$ cat config.mk
export PLATFORM = ihp-sg13g2
export DESIGN_NAME = microroc_param_distributor
export DESIGN_NICKNAME = d
export VERILOG_FILES = /design/src/rtl/microroc_param_distributor.sv
export SDC_FILE = /design/constraint.sdc
export NUM_CORES = 2
export LEC_CHECK = 0
export ABC_AREA = 1
export ABC_CLOCK_PERIOD_IN_PS = 2500
export BUFFER_PORTS_ARGS = -buffer_cell sg13g2_buf_2
export CORE_ASPECT_RATIO = 1.75
export CORE_MARGIN = 25
export CORE_UTILIZATION = 31
export DETAILED_ROUTE_END_ITERATION = 8
export PLACE_DENSITY = 0.51
export SETUP_SLACK_MARGIN = 0.4
export SYNTH_ARGS = -nofsm -noshare
export SYNTH_HDL_FRONTEND = slang
export SYNTH_SLANG_ARGS = --single-unit
export TNS_END_PERCENT = 50
$ cat constraint.sdc
create_clock -name Clk -period 2.5 [get_ports Clk]
set_input_delay 0.375 -clock Clk [delete_from_list [all_inputs] [get_ports Clk]]
set_output_delay 0.375 -clock Clk [all_outputs]
set_load 0.005 [all_outputs]
$ cat src/rtl/microroc_param_distributor.sv
// Per-chain MICROROC slow-control parameter store: shadow writes, one-cycle commit, per-dirty-chain load sequencing.
// Optional readback of shadow fields via command field 0x1E when MICROROC_PARAM_READBACK_EN is defined.
module microroc_param_distributor #(
    parameter int unsigned ASIC_CHAIN_NUMBER = 4,
    parameter int unsigned LOAD_TIMEOUT      = 50000,
    parameter logic [7:0]  CHIP_ID_BASE      = 8'hA1
) (
    input  logic                              Clk,
    input  logic                              reset_n,
    input  logic                              CmdValid,
    input  logic [3:0]                        CmdChain,
    input  logic [4:0]                        CmdField,
    input  logic [15:0]                       CmdData,
    output logic [10*ASIC_CHAIN_NUMBER-1:0]   MicrorocDac0Vth,
    output logic [10*ASIC_CHAIN_NUMBER-1:0]   MicrorocDac1Vth,
    output logic [10*ASIC_CHAIN_NUMBER-1:0]   MicrorocDac2Vth,
    output logic [8*ASIC_CHAIN_NUMBER-1:0]    MicrorocChipID,
    output logic [16*ASIC_CHAIN_NUMBER-1:0]   MicrorocControlWord,
    output logic [192*ASIC_CHAIN_NUMBER-1:0]  MicrorocChannelDiscriminatorMask,
    output logic [ASIC_CHAIN_NUMBER-1:0]      MicrorocParameterLoadStart,
    input  logic [ASIC_CHAIN_NUMBER-1:0]      MicrorocParameterLoadDone,
    output logic                              Busy,
    output logic                              LoadCompletePulse,
    output logic                              CommitError,
    output logic [ASIC_CHAIN_NUMBER-1:0]      LoadTimeoutFlags,
    output logic                              ReadbackValid,
    output logic [15:0]                       ReadbackData
);

    localparam int unsigned N     = ASIC_CHAIN_NUMBER;
    localparam int unsigned CNT_W = $clog2(LOAD_TIMEOUT);
    localparam logic [9:0]  DAC_RESET = 10'd250;

    typedef enum logic [2:0] {S_IDLE, S_COPY, S_SCAN, S_START, S_WAIT, S_FINISH} state_t;
    state_t state, state_next;

    logic [9:0]  sh_dac0 [N], sh_dac1 [N], sh_dac2 [N];
    logic [7:0]  sh_chip_id [N];
    logic [15:0] sh_ctrl [N];
    logic [15:0] sh_mask [N][12];
    logic [9:0]  act_dac0 [N], act_dac1 [N], act_dac2 [N];
    logic [7:0]  act_chip_id [N];
    logic [15:0] act_ctrl [N];
    logic [15:0] act_mask [N][12];

    logic [N-1:0]     dirty;
    logic [N-1:0]     wr_hit;
    logic [3:0]       cur_chain;
    logic [CNT_W-1:0] wait_cnt;
    logic             is_commit, is_mask, is_write;
    logic [3:0]       mask_word;
    logic             scan_found, done_hit, timeout_hit, wait_exit;
    logic [3:0]       scan_idx;

    assign is_commit = CmdValid && (CmdField == 5'h1F);
    assign is_mask   = (CmdField >= 5'h08) && (CmdField <= 5'h13);
    assign is_write  = CmdValid && (is_mask || (CmdField <= 5'h04));
    assign mask_word = 4'(CmdField - 5'h08);

    always_comb begin
        wr_hit = '0;
        for (int unsigned i = 0; i < N; i++)
            wr_hit[i] = is_write && ((CmdChain == 4'hF) || (CmdChain == 4'(i)));
    end

    always_comb begin
        scan_found = 1'b0;
        scan_idx   = '0;
        done_hit   = 1'b0;
        for (int unsigned i = 0; i < N; i++) begin
            if (dirty[i] && !scan_found) begin
                scan_found = 1'b1;
                scan_idx   = 4'(i);
            end
            if (cur_chain == 4'(i))
                done_hit = MicrorocParameterLoadDone[i];
        end
    end

    assign timeout_hit = (state == S_WAIT) && !done_hit && (wait_cnt == CNT_W'(LOAD_TIMEOUT - 1));
    assign wait_exit   = (state == S_WAIT) && (done_hit || timeout_hit);

    always_ff @(posedge Clk or negedge reset_n) begin
        if (!reset_n) begin
            for (int unsigned i = 0; i < N; i++) begin
                sh_dac0[i]    <= DAC_RESET;
                sh_dac1[i]    <= DAC_RESET;
                sh_dac2[i]    <= DAC_RESET;
                sh_chip_id[i] <= 8'(CHIP_ID_BASE + 8'(i));
                sh_ctrl[i]    <= '0;
                for (int unsigned w = 0; w < 12; w++)
                    sh_mask[i][w] <= '1;
            end
        end else begin
            for (int unsigned i = 0; i < N; i++) begin
                if (wr_hit[i]) begin
                    case (CmdField)
                        5'h00:   sh_dac0[i]    <= CmdData[9:0];
                        5'h01:   sh_dac1[i]    <= CmdData[9:0];
                        5'h02:   sh_dac2[i]    <= CmdData[9:0];
                        5'h03:   sh_chip_id[i] <= CmdData[7:0];
                        5'h04:   sh_ctrl[i]    <= CmdData;
                        default: if (is_mask) sh_mask[i][mask_word] <= CmdData;
                    endcase
                end
            end
        end
    end

    always_ff @(posedge Clk or negedge reset_n) begin
        if (!reset_n) begin
            for (int unsigned i = 0; i < N; i++) begin
                act_dac0[i]    <= DAC_RESET;
                act_dac1[i]    <= DAC_RESET;
                act_dac2[i]    <= DAC_RESET;
                act_chip_id[i] <= 8'(CHIP_ID_BASE + 8'(i));
                act_ctrl[i]    <= '0;
                for (int unsigned w = 0; w < 12; w++)
                    act_mask[i][w] <= '1;
            end
        end else if (state == S_COPY) begin
            act_dac0    <= sh_dac0;
            act_dac1    <= sh_dac1;
            act_dac2    <= sh_dac2;
            act_chip_id <= sh_chip_id;
            act_ctrl    <= sh_ctrl;
            act_mask    <= sh_mask;
        end
    end

    always_ff @(posedge Clk or negedge reset_n) begin
        if (!reset_n)
            state <= S_IDLE;
        else
            state <= state_next;
    end

    always_comb begin
        state_next = state;
        case (state)
            S_IDLE:   if (is_commit) state_next = S_COPY;
            S_COPY:   state_next = S_SCAN;
            S_SCAN:   state_next = scan_found ? S_START : S_FINISH;
            S_START:  state_next = S_WAIT;
            S_WAIT:   if (wait_exit) state_next = S_SCAN;
            S_FINISH: state_next = S_IDLE;
            default:  state_next = S_IDLE;
        endcase
    end

    always_ff @(posedge Clk or negedge reset_n) begin
        if (!reset_n) begin
            cur_chain        <= '0;
            wait_cnt         <= '0;
            dirty            <= '0;
            LoadTimeoutFlags <= '0;
            CommitError      <= 1'b0;
        end else begin
            CommitError <= is_commit && (state != S_IDLE);
            if (state == S_SCAN && scan_found)
                cur_chain <= scan_idx;
            if (state == S_START)
                wait_cnt <= '0;
            else if (state == S_WAIT)
                wait_cnt <= wait_cnt + CNT_W'(1);
            // A write landing in the same cycle as the WAIT exit keeps the chain queued for another load
            for (int unsigned i = 0; i < N; i++) begin
                if (wr_hit[i])
                    dirty[i] <= 1'b1;
                else if (wait_exit && (cur_chain == 4'(i)))
                    dirty[i] <= 1'b0;
            end
            if (is_commit && state == S_IDLE)
                LoadTimeoutFlags <= '0;
            else
                for (int unsigned i = 0; i < N; i++)
                    if (timeout_hit && (cur_chain == 4'(i)))
                        LoadTimeoutFlags[i] <= 1'b1;
        end
    end

    assign Busy              = (state != S_IDLE);
    assign LoadCompletePulse = (state == S_FINISH);

    always_comb begin
        MicrorocParameterLoadStart       = '0;
        MicrorocDac0Vth                  = '0;
        MicrorocDac1Vth                  = '0;
        MicrorocDac2Vth                  = '0;
        MicrorocChipID                   = '0;
        MicrorocControlWord              = '0;
        MicrorocChannelDiscriminatorMask = '0;
        for (int unsigned i = 0; i < N; i++) begin
            MicrorocParameterLoadStart[i] = (state == S_START) && (cur_chain == 4'(i));
            MicrorocDac0Vth[10*i +: 10]    = act_dac0[i];
            MicrorocDac1Vth[10*i +: 10]    = act_dac1[i];
            MicrorocDac2Vth[10*i +: 10]    = act_dac2[i];
            MicrorocChipID[8*i +: 8]       = act_chip_id[i];
            MicrorocControlWord[16*i +: 16] = act_ctrl[i];
            for (int unsigned w = 0; w < 12; w++)
                MicrorocChannelDiscriminatorMask[192*i + 16*w +: 16] = act_mask[i][w];
        end
    end

`ifdef MICROROC_PARAM_READBACK_EN
    logic [4:0]  rb_field;
    logic [3:0]  rb_word;
    logic [15:0] rb_value;

    assign rb_field = CmdData[4:0];
    assign rb_word  = 4'(rb_field - 5'h08);

    // Broadcast never matches a chain index, so it falls through to zero
    always_comb begin
        rb_value = '0;
        for (int unsigned i = 0; i < N; i++) begin
            if (CmdChain == 4'(i)) begin
                case (rb_field)
                    5'h00:   rb_value = {6'd0, sh_dac0[i]};
                    5'h01:   rb_value = {6'd0, sh_dac1[i]};
                    5'h02:   rb_value = {6'd0, sh_dac2[i]};
                    5'h03:   rb_value = {8'd0, sh_chip_id[i]};
                    5'h04:   rb_value = sh_ctrl[i];
                    default: if (rb_field >= 5'h08 && rb_field <= 5'h13) rb_value = sh_mask[i][rb_word];
                endcase
            end
        end
    end

    always_ff @(posedge Clk or negedge reset_n) begin
        if (!reset_n) begin
            ReadbackValid <= 1'b0;
            ReadbackData  <= '0;
        end else begin
            ReadbackValid <= CmdValid && (CmdField == 5'h1E);
            if (CmdValid && (CmdField == 5'h1E))
                ReadbackData <= rb_value;
        end
    end
`else
    assign ReadbackValid = 1'b0;
    assign ReadbackData  = '0;
`endif

endmodule

; Word-level counts from Yosys, hierarchy flattened
; Cells that the tools add are included.
[totals]
ff_bits = 2000
latchBits = 0
ram_bits = 0
romBits = 0
input_bits = 32
output_inout_bits = 1012
elab_cells = 292
mem_count = 0
[classes]
n_addsub = 2
n_mul = 0
div = 0
magnitude_cmp = 5
n_eq_ne = 20
shift = 0
muxes = 36
n_bitwise = 2
reduce_logical = 79
[op_table]
columns = operator, count
row1 = 192-bit bitwise mux, 4
row2 = 16-bit demux with 4-bit select, 1
row3 = 16-bit 2-to-1 mux, 3
row4 = 2-bit AND reduction, 21
row5 = 1-bit logical AND, 29
row6 = 1-bit 2-to-1 mux, 21
row7 = 2-bit nonzero test, 9
row8 = 16-bit by 1-bit adder with 16-bit output (second input constant), 1
row9 = 16-bit == test (second input constant), 1
row10 = 4-bit by 2-bit == test with 1-bit output (second input constant), 4
row11 = 3-bit one-hot mux with 5 select lines, 1
row12 = 4-bit 2-to-1 mux, 3
row13 = 3-bit AND reduction, 4
row14 = 5-bit by 2-bit == test with 1-bit output (second input constant), 2
row15 = 3-bit 2-to-1 mux, 3
row16 = 4-bit by 1-bit == test with 1-bit output (second input constant), 2
row17 = 4-bit zero test, 2
row18 = 3-bit by 2-bit == test with 1-bit output (second input constant), 2
row19 = 3-bit == test (second input constant), 2
row20 = 1-bit logical OR, 6
row21 = 5-bit by 1-bit == test with 1-bit output (second input constant), 1
row22 = 5-bit by 3-bit == test with 1-bit output (second input constant), 1
row23 = 5-bit == test (second input constant), 1
row24 = 5-bit by 4-bit >= comparator with 1-bit output (second input constant), 1
row25 = 15 further kinds, 19

; Logic depth before layout (Yosys ltp)
[logic_depth]
depth_word = 13
mapped_depth = 13
ltp_nobuf = 9

; Worst setup path before layout
; OpenSTA, ideal clock, no wires.
[synth_path]
path_type = input port to flip-flop
from = input CmdField[3]
to = register sh_mask[537] (netlist name)
setup_time_ns = 0.126
arrival_ns = 1.338
required_ns = 2.374
slack_ns = 1.035
path_stages = 13
n_path_buf = 5
cell_sequence = buf_8 nor2_1 inv_4 a21oi_2 nand2_2 nor2b_2 buf_8 buf_16 nand2_2 buf_8 buf_16 nand2_1 o21ai_1
[synth_between]
elab_chain_len = 7
word_cells_on_any_way = 23
classes_between = add/sub: 1 / order compare: 5 / eq/ne: 4 / mux: 3 / bitwise: 2 / reduce/logical: 8
[synth_lines]
columns = item, line_no
row1 = start: declaration, 12  ; input logic [4:0] CmdField,
row2 = 4-bit subtractor, 58  ; assign mask_word = 4'(CmdField - 5'h08);
row3 = 4-bit inverter with 5-bit output (implied by the code), 103  ; default: if (is_mask) sh_mask[i][mask_word] <= CmdData;
row4 = 5-bit >= comparator (implied by the code) / 5-bit by 1-bit less-than comparator with 1-bit output (equally long branches), 103
row5 = 1-bit logical AND (implied by the code), 103
row6 = 16-bit 2-to-1 mux (implied by the code), 103
row7 = 16-bit demux with 4-bit select, 103
row8 = 192-bit bitwise mux, 103
row9 = end signal: indexed assignment, 103
row10 = end: declaration, 40  ; logic [15:0] sh_mask [N][12];
; Several ways; a longest one is shown, not always the timed one.
; A chain may end at the register's enable or synchronous reset.

; Worst setup path after layout
[layout_path]
from = input CmdField[4]
to = register sh_mask[146] (netlist name)
[layout_between]
elab_chain_len = 6
word_cells_on_any_way = 15
classes_between = order compare: 3 / eq/ne: 4 / bitwise: 1 / reduce/logical: 7
[layout_lines]
columns = item, line_no
row1 = 5-bit by 4-bit >= comparator with 1-bit output / 5-bit <= comparator (equally long branches), 56  ; assign is_mask = (CmdField >= 5'h08) && (CmdField <= 5'h13);
row2 = 1-bit logical AND, 56
row3 = 1-bit logical OR, 57  ; assign is_write = CmdValid && (is_mask || (CmdField <= 5'h04));
row4 = 1-bit logical AND, 57
row5 = 1-bit logical AND, 63  ; wr_hit[i] = is_write && ((CmdChain == 4'hF) || (CmdChain == 4'(i)));
row6 = 3-bit AND reduction (no line) (*), -
; Mark *: on every way between the ends. The rest lies on a longest branch, timed or not.

==> impl_metrics.tcl <==
set metrics [dict create \
    layout-area-overhead-vs-synth_pct 15.6 \
    antenna_found_initial 9 \
    critPathLaunch "CmdField[4]" \
    power.share.sequential_pct 53.0 \
    vias_in_the_first_global_route 60200 \
    netlist_top_cells_count "sg13g2_dfrbpq_1 (1998), sg13g2_o21ai_1 (1003), sg13g2_inv_1 (910)" \
    synth.top_cells.by_area "sg13g2_dfrbpq_1 (65%), sg13g2_o21ai_1 (6.1%), sg13g2_a21oi_1 (5.3%)" \
    detailed_place_hpwl_um 323000 \
    cts-buffers-inserted 323 \
    fmax_ghz 0.479 \
    worstReg2RegStart "state[0]" \
    crit_fanout 8 \
    netlist.area_leader.share_pct 65.5 \
    final_area_sq_mm 0.173 \
    clk_root_buffer_cell "sg13g2_buf_16" \
    yosys_most_used_dff "sg13g2_dfrbpq_1" \
    netSwitchingFraction_pct 23.1 \
    pin_count_of_the_biggest_net_entering_global_routing 9 \
    cts_htree_levels 6 \
    timing_hold_violations_final 0 \
    post-route-period-util_pct 83.6 \
    yosys.cell_count.top_type "sg13g2_dfrbpq_1" \
    fanout_violations 0 \
    worstPathRequired_ns 2.78 \
    power_leakage_nw 20300 \
    die_area_sq_mm 0.557 \
    postRouteAntennaNets 0 \
    floorplan.initialDensity_pct 31.2 \
    grt_first_pass_wirelength_um 555000 \
    post-synth-top-area-cell "sg13g2_dfrbpq_1" \
    peak_ir_drop_on_the_vdd_network_v 0.0384 \
    viasPerCell 6.09 \
    detailroute.wirelength.metal3_um 182000 \
    final.min_clock_period_ns 2.09 \
    ys_ff_latch 1998 \
    holdCritStartpoint "sh_mask[594]" \
    detailroute.wirelength.metal4_um 6460 \
    layoutNonFillerInstCount 9551 \
    pin_count 1044 \
    final.fill_count 29900 \
    clock_sinks 1998 \
    start_kind "primary input" \
    worstSetupEndpointType "flop" \
    placedCellCount 9212 \
    tapCellCount 0 \
    io_buffers 1026 \
    setup_tns_ns 0 \
    overflow 0 \
    yosys.cell_types.count 29 \
    run_status "finished clean" \
    total_via_count_in_the_routed_design 58200 \
    power.switching_mw 24.4 \
    worst_setup_hold_path_clk_slew_ns 0.03 \
    instance_count_of_the_mapped_netlist 7563 \
    cap_violations 0 \
    finalSetupViolCount 0 \
    fp.dieW_um 575 \
    netlist_area_sq_mm 0.149 \
    drive_gt1_share_pct 20.2 \
    crit_type "in2reg" \
    row_count 242 \
    p_total_mw 106 \
    power_density_mw_per_mm2 612 \
    final_net_count 9574 \
    timing.hold.worst.class "reg2reg" \
    post_dp_cell_area_sq_mm 0.158 \
    power.clock.fraction_pct 27.5 \
    drt-metal2-wl_um 216000 \
    area_used_by_multi_input_combinational_logic_sq_mm 0.0356 \
    comb_power_share_pct 19.5 \
    synth_area_per_cell_sq_um 19.8 \
    place.gp.congestion 0.621 \
    drt-pass1-iter-count 5 \
    synth-seq-area-share_pct 65.5 \
    sequential_cell_area_sq_mm 0.0979 \
    internal_power_mw 81.3 \
    wl_per_cell_um 42.3 \
    clockBufferDepth 4 \
    ff2ff_setup_slack_ns 0.76 \
    slew_violations 0 \
    gr-usage-all-layers_pct 9.04 \
    chipHeight_um 969 \
    rsz_0062_raised_after_global_routing "no" \
    drt_wl_total_um 404000 \
    fp.coreArea_sq_mm 0.479 \
    worst-endpoint-arrival_ns 2.37 \
    clk_latency_ns 0.44 \
    worst_tran_pin_value_ns 0.498 \
    dr.first_iter.drc_count 3203 \
    detail_route.drc_violations 0 \
    cts_tree "done" \
    fin_worst_skew_ns 0.0197 \
    ys_warn_count 1 \
    rel_slew_slack_pct 80.1 \
]
==> logic make-up after synthesis <==
group | after synthesis | synth area share (%)
other cells | 1 | 0.00486
simple gates | 2023 | 10.8
mux | 131 | 1.59
compound gates | 1881 | 11.4
buf+inv | 1529 | 10.7
flops | 1998 | 65.5
==> final cells by class <==
class	instances	area share, %
Timing Repair Buffer	2248	11.1
Antenna cell	4	0.0126
Inverter	919	2.91
Tie cell	17	0.0714
Multi-Input combinational cell	4035	20.6
Clock buffer	329	8.64
Clock inverter	1	0.00420
Sequential cell	1998	56.6
==> stage by stage <==
step	setup WS (ns)	hold WS (ns)	utilization (%)
floorplan	1.04	0.260	-
global route	0.423	0.00516	36.0
finish	0.410	0.280	36.0
CTS	0.561	0.00325	36.0
global placement	0.226	0.277	32.9
detailed placement	0.212	0.281	32.9
==> cell usage in the layout, fill, tap and decap left out, types with 8 or more instances in the layout <==
cell,instances
sg13g2_dfrbpq_1,1998
sg13g2_buf_2,1155
sg13g2_buf_1,1024
sg13g2_o21ai_1,1003
sg13g2_inv_1,910
sg13g2_nor2_1,886
sg13g2_a21oi_1,868
sg13g2_nand2_1,742
sg13g2_nand2_2,346
sg13g2_buf_16,332
sg13g2_mux2_1,131
sg13g2_buf_4,40
sg13g2_buf_8,21
sg13g2_tielo,17
sg13g2_nor3_2,11
sg13g2_nor3_1,10
sg13g2_a22oi_1,9
sg13g2_inv_2,8
==> path summary, 6_finish.rpt <==
| kind | to | cells after the start |
|---|---|---|
| worst max-delay path | sh_mask[146] | 11 |
| worst min-delay path | MicrorocChannelDiscriminatorMask[162] | 2 |
| worst max register to register | MicrorocDac0Vth[19] | 9 |
| worst min register to register | MicrorocChannelDiscriminatorMask[162] | 2 |
| max in group asynchronous | sh_dac0[28] | 5 |
| min in group asynchronous | MicrorocChannelDiscriminatorMask[601] | 1 |
==> critical path, cell delays in order <==
cell and delay, ns:
sg13g2_dlygate4sd3_1 0.38, sg13g2_buf_2 0.11, sg13g2_inv_1 0.08, sg13g2_o21ai_1 0.07, sg13g2_a21oi_2 0.14, sg13g2_nand2_2 0.11, sg13g2_nor2b_2 0.30, sg13g2_buf_2 0.23
sg13g2_nand2_2 0.21, sg13g2_buf_1 0.22, sg13g2_o21ai_1 0.13
==> flip-flops by register name, summed over array words and instances (netlist names), 32 cells and up <==
register,cells
MicrorocChipID,32
MicrorocControlWord,64
sh_mask,768
MicrorocDac1Vth,40
sh_dac1,40
sh_dac0,40
MicrorocDac0Vth,40
sh_dac2,40
MicrorocDac2Vth,40
sh_chip_id,32
sh_ctrl,64
MicrorocChannelDiscriminatorMask,768
==> power groups by stage <==
stage               registers (mW)  clock network (mW)  logic, mW
finish                        56.0                29.1       20.7
global route                  56.4                30.4       23.4
CTS                           56.1                29.2       21.3
detailed placement            56.4                   0       21.2
global placement              56.3                   0       20.9
floorplan                     55.9                   0       9.08
==> metal layers <==
metal / vias to the layer above / share of wire, % / global-route usage (%)
Metal2: 27800 / 53 / 22.0
Metal1: 29700 / - / -
Metal3: 719 / 45 / 14.6
Metal5: - / 0.0017 / 0
Metal4: 2 / 1.6 / 0.169
==> repair_timing <==
item	4_1_cts	5_1_grt
resized for setup	0	0
endpoints found under the hold margin	10	0
hold buffers	5	0
setup buffers	0	0
(Power assumes the default switching activity.)
